--- config.mk ---
export PLATFORM = asap7
export DESIGN_NAME = im_loader
export DESIGN_NICKNAME = d
export VERILOG_FILES = /design/src/rtl/im_loader_pkg.sv /design/src/rtl/im_loader_word_assembler.sv /design/src/rtl/im_loader.sv
export SDC_FILE = /design/constraint.sdc
export NUM_CORES = 1
export LEC_CHECK = 0
export CORE_ASPECT_RATIO = 1.4
export CORE_UTILIZATION = 45
export CORNER = TC
export DETAILED_ROUTE_END_ITERATION = 6
export DONT_BUFFER_PORTS = 1
export PLACE_DENSITY = 0.63
export SYNTH_ARGS = -nofsm -noshare
export SYNTH_HDL_FRONTEND = slang
export SYNTH_HIERARCHICAL = 1
export SYNTH_MINIMUM_KEEP_SIZE = 0
export SYNTH_SLANG_ARGS = --single-unit
export TNS_END_PERCENT = 30
--- constraint.sdc ---
# times in ps, capacitances in fF
create_clock -name CLK -period 635 [get_ports CLK]
set_clock_uncertainty 15 [all_clocks]
set_input_delay 63.5 -clock CLK [delete_from_list [all_inputs] [get_ports CLK]]
set_output_delay 63.5 -clock CLK [all_outputs]
set_load 1 [all_outputs]
--- src/rtl/im_loader_pkg.sv ---
// rtl/im_loader_pkg.sv - shared state encoding and constants for the instruction-memory loader
// Contents:
//   state_t            loader FSM states, 3-bit encoding
//   SYNC_BYTE_DEFAULT  default frame start marker
//   BYTE_IDX_W         width of the byte-within-word index
package im_loader_pkg;

  localparam int         BYTE_IDX_W        = 2;
  localparam logic [7:0] SYNC_BYTE_DEFAULT = 8'hA5;

  typedef enum logic [2:0] {
    ST_IDLE   = 3'd0,
    ST_CNT_HI = 3'd1,
    ST_CNT_LO = 3'd2,
    ST_DATA   = 3'd3,
    ST_CSUM   = 3'd4,
    ST_DONE   = 3'd5,
    ST_ERR    = 3'd6
  } state_t;

endpackage

--- src/rtl/im_loader_word_assembler.sv ---
// rtl/im_loader_word_assembler.sv - 8-to-32 big-endian word assembler
// Ports:
//   CLK, RST_F  clock, asynchronous active-low reset
//   clr         synchronous clear of index and partial word
//   start       restart at byte 0 (new frame)
//   shift       accept data_byte into the word
//   data_byte   incoming byte
//   word        assembled word including the byte currently presented
//   complete    high when the byte being shifted is the 4th of a word
module im_loader_word_assembler
  import im_loader_pkg::*;
(
  input  logic        CLK,
  input  logic        RST_F,
  input  logic        clr,
  input  logic        start,
  input  logic        shift,
  input  logic [7:0]  data_byte,
  output logic [31:0] word,
  output logic        complete
);

  logic [BYTE_IDX_W-1:0] idx;
  logic [23:0]           shreg;

  always_ff @(posedge CLK or negedge RST_F) begin
    if (!RST_F) begin
      idx   <= '0;
      shreg <= '0;
    end else if (clr || start) begin
      idx   <= '0;
      shreg <= '0;
    end else if (shift) begin
      shreg <= {shreg[15:0], data_byte};
      idx   <= idx + 1'b1;  // wraps 3 -> 0 at the end of a word
    end
  end

  // The 4th byte is combined directly so the full word is available in the
  // same cycle it is accepted, letting the write register capture it.
  assign word     = {shreg, data_byte};
  assign complete = shift && (&idx);

endmodule

--- src/rtl/im_loader.sv ---
// rtl/im_loader.sv - boot-time framed byte-stream writer for instruction memory
// Ports:
//   CLK, RST_F          clock, asynchronous active-low reset
//   clr                 synchronous clear to IDLE (processor stays held)
//   in_data/in_valid    byte stream input
//   in_ready            byte accepted when in_valid && in_ready
//   im_we/im_addr/im_wdata  instruction memory write port
//   cpu_rst_f           active-low processor reset, released only in DONE
//   busy/done/err       status
module im_loader
  import im_loader_pkg::*;
#(
  parameter int                ADDR_W    = 16,
  parameter logic [ADDR_W-1:0] LOAD_BASE = '0,
  parameter logic [7:0]        SYNC_BYTE = SYNC_BYTE_DEFAULT
) (
  input  logic              CLK,
  input  logic              RST_F,
  input  logic              clr,
  input  logic [7:0]        in_data,
  input  logic              in_valid,
  output logic              in_ready,
  output logic              im_we,
  output logic [ADDR_W-1:0] im_addr,
  output logic [31:0]       im_wdata,
  output logic              cpu_rst_f,
  output logic              busy,
  output logic              done,
  output logic              err
);

  state_t            state, next_state;
  logic              xfer;
  logic [15:0]       cnt;       // words remaining in the current frame
  logic [7:0]        csum;
  logic [ADDR_W-1:0] waddr;     // address the next completed word goes to
  logic [31:0]       word;
  logic              complete;
  logic              asm_start;
  logic              asm_shift;

  assign xfer      = in_valid && in_ready;
  assign asm_start = xfer && (state == ST_CNT_LO);
  assign asm_shift = xfer && (state == ST_DATA) && !clr;

  im_loader_word_assembler u_asm (
    .CLK       (CLK),
    .RST_F     (RST_F),
    .clr       (clr),
    .start     (asm_start),
    .shift     (asm_shift),
    .data_byte (in_data),
    .word      (word),
    .complete  (complete)
  );

  always_ff @(posedge CLK or negedge RST_F) begin
    if (!RST_F) state <= ST_IDLE;
    else        state <= next_state;
  end

  always_comb begin
    next_state = state;
    if (clr) begin
      next_state = ST_IDLE;
    end else if (xfer) begin
      case (state)
        ST_IDLE:   if (in_data == SYNC_BYTE) next_state = ST_CNT_HI;
        ST_CNT_HI: next_state = ST_CNT_LO;
        ST_CNT_LO: next_state = ({cnt[15:8], in_data} == 16'd0) ? ST_CSUM : ST_DATA;
        ST_DATA:   if (complete && (cnt == 16'd1)) next_state = ST_CSUM;
        ST_CSUM:   next_state = (in_data == csum) ? ST_DONE : ST_ERR;
        ST_DONE:   if (in_data == SYNC_BYTE) next_state = ST_CNT_HI;
        ST_ERR:    next_state = ST_ERR;
        default:   next_state = ST_IDLE;
      endcase
    end
  end

  always_ff @(posedge CLK or negedge RST_F) begin
    if (!RST_F) begin
      cnt      <= '0;
      csum     <= '0;
      waddr    <= LOAD_BASE;
      im_we    <= 1'b0;
      im_addr  <= LOAD_BASE;
      im_wdata <= '0;
    end else begin
      im_we <= 1'b0;
      if (clr) begin
        cnt   <= '0;
        csum  <= '0;
        waddr <= LOAD_BASE;
      end else if (xfer) begin
        case (state)
          ST_CNT_HI: cnt[15:8] <= in_data;
          ST_CNT_LO: begin
            cnt   <= {cnt[15:8], in_data};
            csum  <= '0;
            waddr <= LOAD_BASE;
          end
          ST_DATA: begin
            csum <= csum ^ in_data;
            if (complete) begin
              im_we    <= 1'b1;
              im_wdata <= word;
              im_addr  <= waddr;
              waddr    <= waddr + ADDR_W'(1);  // wraps modulo 2^ADDR_W
              cnt      <= cnt - 16'd1;
            end
          end
          default: ;
        endcase
      end
    end
  end

  // Status derives from the registered state, so done/cpu_rst_f rise the
  // cycle after the checksum byte and fall the cycle after a reload sync.
  assign in_ready  = (state != ST_ERR);
  assign busy      = (state == ST_CNT_HI) || (state == ST_CNT_LO) ||
                     (state == ST_DATA)   || (state == ST_CSUM);
  assign done      = (state == ST_DONE);
  assign cpu_rst_f = (state == ST_DONE);
  assign err       = (state == ST_ERR);

endmodule

==> flow_metrics.env, run 1 <==
export IMPL_status="completed"
export IMPL_fin_crit_sh_pct=93.78
export IMPL_hp_start="in_data[7]"
export IMPL_cts_max_level=4
export IMPL_cts_buffers_inserted=17
export IMPL_r2r_end="waddr[7]$_DFFE_PN0P_"
export IMPL_place_gp_congestion=0.5424
export IMPL_dr_total_vias=6123
export IMPL_die_area_sq_um=265.2
export IMPL_finalCriticalPeriod_ps=595.5
export IMPL_coreArea_sq_um=200.7
export IMPL_grt_overflow_total=0
export IMPL_drt_iter0_drc=160
export IMPL_drc=0
export IMPL_grt_pass1_wl_um=2956
export IMPL_dominantRegCellSynth="DFFASRHQNx1"
export IMPL_synth_async_reset_ratio_pct=100.0
export IMPL_cp_end_kind="flop"
export IMPL_fmaxAchievable_mhz=1679
export IMPL_multi_input_area_sq_um=37.51
export IMPL_root_buffer="BUFx4"
export IMPL_holdWs_ps=2.033
export IMPL_drv_slew=0
export IMPL_detail_route_wl_per_cell_um=2.045
export IMPL_drt_wl_total_um=1826
export IMPL_setup_violations=0
export IMPL_holdPathStages=3
export IMPL_die_width_um=14.05
export IMPL_r2r_cells=13
export IMPL_ir_drop_uv=1610
export IMPL_wl_m3_um=992
export IMPL_post_cts_setup_buffer_count=0
export IMPL_clock_latency_ps=84
export IMPL_detail_route_antenna_nets=0
export IMPL_reg2reg_setup_slack_ps=40
export IMPL_wl_m4_um=131
export IMPL_synth_distinct_cells=42
export IMPL_synth_seq_cells=118
export IMPL_cts_sinks=118
export IMPL_critical_path_startpoint_type="flop"
export IMPL_rows=62
export IMPL_firstDrtPassIters=4
export IMPL_wl_m2_um=642
export IMPL_power_density_mw_per_mm2=4376
export IMPL_post_route_util_pct=51.54
export IMPL_start_util_pct=45.60
export IMPL_leakagePower_nw=73.02
export IMPL_syn_area_per_cell_sq_um=0.1425
export IMPL_seq_area_sq_um=44.73
export IMPL_grt_max_degree=119
export IMPL_fillers=1063
export IMPL_rsz0062_at_grt="false"
export IMPL_synth_cell_area_sq_um=91.50
export IMPL_cts_buffer_depth=2
export IMPL_grt_usage_pct=8.660
export IMPL_antenna_cells=0
export IMPL_seq_area_frac_synth_pct=48.88
export IMPL_cts_tree="done"
export IMPL_path_clk_slew_ps=14
export IMPL_pre_cts_slack_ps=22.28
export IMPL_cp_max_fo=29
export IMPL_routed_top_layer="M6"
export IMPL_via_per_inst=6.857
export IMPL_worstMarginPinSlew_ps=208.5
export IMPL_grt_pass1_vias=5760
export IMPL_hold_path_endpoint="csum[7]$_DFFE_PN0P_"
export IMPL_final_nets=769
export IMPL_slew_headroom_pct=34.86
export IMPL_maxCapViolations=0
export IMPL_ios=66
export IMPL_die_h_um=18.87
export IMPL_hold_viol_final=0
export IMPL_holdCritPathClass="in -> reg"
export IMPL_drive_above_1_share_pct=20.16
export IMPL_numPortBuffers=0
export IMPL_cp_required_ps=683
export IMPL_arrival_ps=644
export IMPL_p_total_mw=0.4526
export IMPL_tns_ps=0
export IMPL_ys_warn_count=33
export IMPL_r2r_start="state[1]$_DFFE_PN0P_"
export IMPL_criticalPathCategory="reg -> reg"
export IMPL_area_delta_synth_final_pct=13.03
export IMPL_netlist_instances=642
export IMPL_final_cell_mix="DFFASRHQNx1, TIEHIx1, INVx1"
export IMPL_setup_ws_ps=39.51
export IMPL_dp_hpwl_um=1209
[registers in the layout, indices dropped and copies added, names as in the netlist]
signal	cells
im_wdata	32
u_asm/shreg	24
cnt	16
im_addr	16
waddr	16
csum	8
state	3
u_asm/idx	2
im_we	1
[cell type report]
type / instances / share of cell area [%]
sequential: 118 / 43.25
multi-input combinational: 369 / 36.27
tie: 118 / 4.990
clock buffer: 27 / 4.934
inverter: 106 / 4.652
tap: 124 / 3.496
timing repair buffer: 27 / 2.072
clock inverter: 4 / 0.3383
[worst max-delay path, cell delays in order, from the launching register on]
cell         delay (ps)
DFFASRHQNx1          92
INVx1                49
AND3x1               41
NAND2x1              14
INVx1                36
INVx11               20
OR3x1                37
INVx1                23
OR2x2                25
AND5x1               49
NAND2x2              46
INVx3                68
AO21x1               28
AO32x1               24
[routing by layer]
| layer | GRT usage, % | up-vias |
|---|---|---|
| M7 | 0 | - |
| M6 | 0 | 0 |
| M5 | 2.551 | 4 |
| M4 | 2.271 | 67 |
| M3 | 18.76 | 310 |
| M2 | 18.63 | 3467 |
| M1 | - | 2275 |
[cell families after synthesis]
family | synth area share [%]
xor+xnor | 1.753
compound gates | 21.13
simple gates | 18.12
flops | 48.88
other cells | 0.09560
buf+inv | 10.02
[report_power, final]
part | leakage [nW] | switching (mW) | internal [mW]
Sequential | 16.8 | 0.00543 | 0.131
Clock | 7.86 | 0.0891 | 0.165
Combinational | 48.3 | 0.0359 | 0.0262
[what timing repair did]
action / CTS / global route
hold endpoints to repair: 158 / 14
hold buffers: 20 / 2
setup endpoints to repair: 0 / 3
[metrics by stage]
step	cells	cell area [sq um]
floorplan	758	96.58
global placement	840	96.26
global route	893	103.4
detailed placement	840	96.26
CTS	891	103.3
finish	893	103.4
[how the worst max path moves through the flow]
| stage | startpoint | end | slack, ps | depth (start not counted) |
|---|---|---|---|---|
| 2_1_floorplan | state[1]$_DFFE_PN0P_ | waddr[10]$_DFFE_PN0P_ | 87 | 16 |
| 3_3_place_gp | state[1]$_DFFE_PN0P_ | waddr[12]$_DFFE_PN0P_ | 32 | 13 |
| 5_1_grt | state[1]$_DFFE_PN0P_ | waddr[12]$_DFFE_PN0P_ | 16 | 13 |
| 6_report | state[1]$_DFFE_PN0P_ | waddr[7]$_DFFE_PN0P_ | 40 | 13 |
| 4_1_cts | state[1]$_DFFE_PN0P_ | waddr[12]$_DFFE_PN0P_ | 23 | 13 |
| 3_5_place_dp | state[1]$_DFFE_PN0P_ | waddr[12]$_DFFE_PN0P_ | 22 | 13 |
[synth_stat cells (3+ instances only)]
library cell | instances | share of area [%]
AND2x2 | 9 | 0.86
AND3x1 | 49 | 4.7
AND4x1 | 8 | 0.89
AND5x1 | 9 | 1.1
AO21x1 | 68 | 6.5
AO22x1 | 5 | 0.72
AO32x1 | 8 | 1.0
AOI21x1 | 9 | 1.1
BUFx12f | 3 | 0.86
BUFx2 | 32 | 2.5
BUFx3 | 8 | 0.76
BUFx6f | 3 | 0.48
DFFASRHQNx1 | 118 | 49
INVx1 | 104 | 5.0
NAND2x1 | 57 | 5.4
NOR2x1 | 11 | 1.1
OA211x2 | 27 | 3.4
OA21x2 | 36 | 4.0
OAI21x1 | 8 | 1.0
OAI22x1 | 13 | 2.1
OR2x2 | 5 | 0.48
OR3x1 | 15 | 1.4
OR4x1 | 6 | 0.67
XNOR2x2 | 4 | 0.70
XOR2x2 | 6 | 1.1
Note: power is estimated with default switching activity, not from simulation.
==> run 2: changes to the inputs <==
Settings changed: RECOVER_POWER set to 50.
==> flow_metrics.env, run 2 (synthesis gave the netlist of run 1 again) <==
export IMPL_status="finished, violations left"
export IMPL_violations="max-capacitance violations, max-slew violations"
export IMPL_drt_wl_total_um=1826
export IMPL_cp_end_kind="flop"
export IMPL_cp_max_fo=29
export IMPL_post_route_util_pct=51.49
export IMPL_fin_crit_sh_pct=93.78
export IMPL_antenna_cells=0
export IMPL_firstDrtPassIters=4
export IMPL_die_h_um=18.87
export IMPL_dp_hpwl_um=1209
export IMPL_power_frac_comb_pct=13.7
export IMPL_root_buffer="BUFx4"
export IMPL_fin_area_sq_um=103.3
export IMPL_detail_route_wl_per_cell_um=2.045
export IMPL_coreArea_sq_um=200.7
export IMPL_p_total_mw=0.4524
export IMPL_rows=62
export IMPL_die_area_sq_um=265.2
export IMPL_hold_viol_final=0
export IMPL_area_delta_synth_final_pct=12.92
export IMPL_clock_latency_ps=84
export IMPL_grt_pass1_wl_um=2956
export IMPL_detail_route_antenna_nets=0
export IMPL_grt_overflow_total=0
export IMPL_arrival_ps=644
export IMPL_maxCapViolations=1
export IMPL_power_density_mw_per_mm2=4378
export IMPL_grt_max_degree=119
export IMPL_cts_buffers_inserted=17
export IMPL_p_seq_share_pct=30.1
export IMPL_start_util_pct=45.60
export IMPL_drive_above_1_share_pct=20.16
export IMPL_path_clk_slew_ps=14
export IMPL_slew_headroom_pct=-69.11
export IMPL_power_switching_mw=0.1305
export IMPL_internal_power_mw=0.3219
export IMPL_numPortBuffers=0
export IMPL_clkPwrFrac_pct=56.2
export IMPL_switching_share_pct=28.84
export IMPL_dr_total_vias=6123
export IMPL_setup_ws_ps=39.51
export IMPL_cp_required_ps=683
export IMPL_drv_slew=119
export IMPL_worstMarginPinSlew_ps=541.2
export IMPL_final_nets=769
export IMPL_critical_path_startpoint_type="flop"
export IMPL_largest_reg_flops=32
export IMPL_rsz0062_at_grt="false"
export IMPL_fmaxAchievable_mhz=1679
export IMPL_pre_cts_slack_ps=22.28
export IMPL_setup_violations=0
export IMPL_ir_drop_uv=1610
export IMPL_cts_sinks=118
export IMPL_finalCriticalPeriod_ps=595.5
export IMPL_fillers=1065
export IMPL_die_width_um=14.05
export IMPL_regMostFlops="im_wdata"
export IMPL_criticalPathCategory="reg -> reg"
export IMPL_tns_ps=0
export IMPL_leakagePower_nw=72.85
export IMPL_drc=0
export IMPL_cts_buffer_depth=2
export IMPL_place_gp_congestion=0.5424
export IMPL_drt_iter0_drc=160
export IMPL_ios=66
export IMPL_place_area_sq_um=96.26
export IMPL_reg_top3="im_wdata: 32 flops, u_asm/shreg: 24 flops"
export IMPL_holdCritPathClass="in -> reg"
export IMPL_grt_usage_pct=8.660
export IMPL_cts_max_level=4
export IMPL_final_cell_mix="DFFASRHQNx1, TIEHIx1, INVx1"
export IMPL_via_per_inst=6.857
export IMPL_grt_pass1_vias=5760
export IMPL_cts_tree="done"
==> run 2: what timing repair did <==
action | in CTS | in global routing
setup endpoints to repair | 0 | 3
hold buffers | 20 | 2
setup buffers | 0 | 0
hold endpoints to repair | 158 | 14
==> run 2: metrics by stage <==
step / cells / hold slack (ps)
finish: 893 / 2.033
global route: 893 / 0.6845
CTS: 891 / 0.3749
detailed placement: 840 / 32.53
global placement: 840 / 32.48
floorplan: 758 / 27.34
==> run 2: layout make-up <==
class / count / area [sq um] / area share (%)
tap: 124 / 3.616 / 3.499
clock buffer: 27 / 5.103 / 4.939
tie: 118 / 5.161 / 4.995
inverter: 106 / 4.811 / 4.656
timing repair buffer: 27 / 2.041 / 1.975
clock inverter: 4 / 0.3499 / 0.3386
sequential: 118 / 44.73 / 43.29
multi-input combinational: 369 / 37.51 / 36.31
==> run 2: metal layers <==
layer / wire (um) / global-route usage [%] / vias up
M7: 0 / 0 / -
M6: 4 / 0 / 0
M3: 992 / 18.76 / 310
M5: 55 / 2.551 / 4
M4: 131 / 2.271 / 67
M1: - / - / 2275
M2: 642 / 18.63 / 3467
==> run 2: power by group through the flow <==
stage / logic [mW] / registers [mW] / clock network (mW)
CTS: 0.0618 / 0.136 / 0.257
detailed placement: 0.0531 / 0.139 / 0
global placement: 0.0527 / 0.139 / 0
finish: 0.0619 / 0.136 / 0.254
floorplan: 0.0532 / 0.137 / 0
global route: 0.0655 / 0.136 / 0.265
==> run 2: path summary, 6_finish.rpt <==
check,from,endpoint,slack (ps),depth (start not counted)
worst max-delay path,state[1]$_DFFE_PN0P_,waddr[7]$_DFFE_PN0P_,40,13
worst min-delay path,in_data[7],csum[7]$_DFFE_PN0P_,2,3
worst max register to register,state[1]$_DFFE_PN0P_,waddr[7]$_DFFE_PN0P_,40,13
worst min register to register,im_addr[0]$_DFFE_PN0P_,im_addr[0]$_DFFE_PN0P_,45,1
max in group asynchronous,RST_F,im_addr[5]$_DFFE_PN0P_,378,3
min in group asynchronous,RST_F,im_wdata[10]$_DFFE_PN0P_,116,3
==> run 2: worst max-delay path: stages (launching register included) <==
cell         delay [ps]
DFFASRHQNx1          92
INVx1                49
AND3x1               41
NAND2x1              14
INVx1                36
INVx11               20
OR3x1                37
INVx1                23
OR2x2                25
AND5x1               49
NAND2x2              46
INVx3                68
AO21x1               28
AO32x1               24
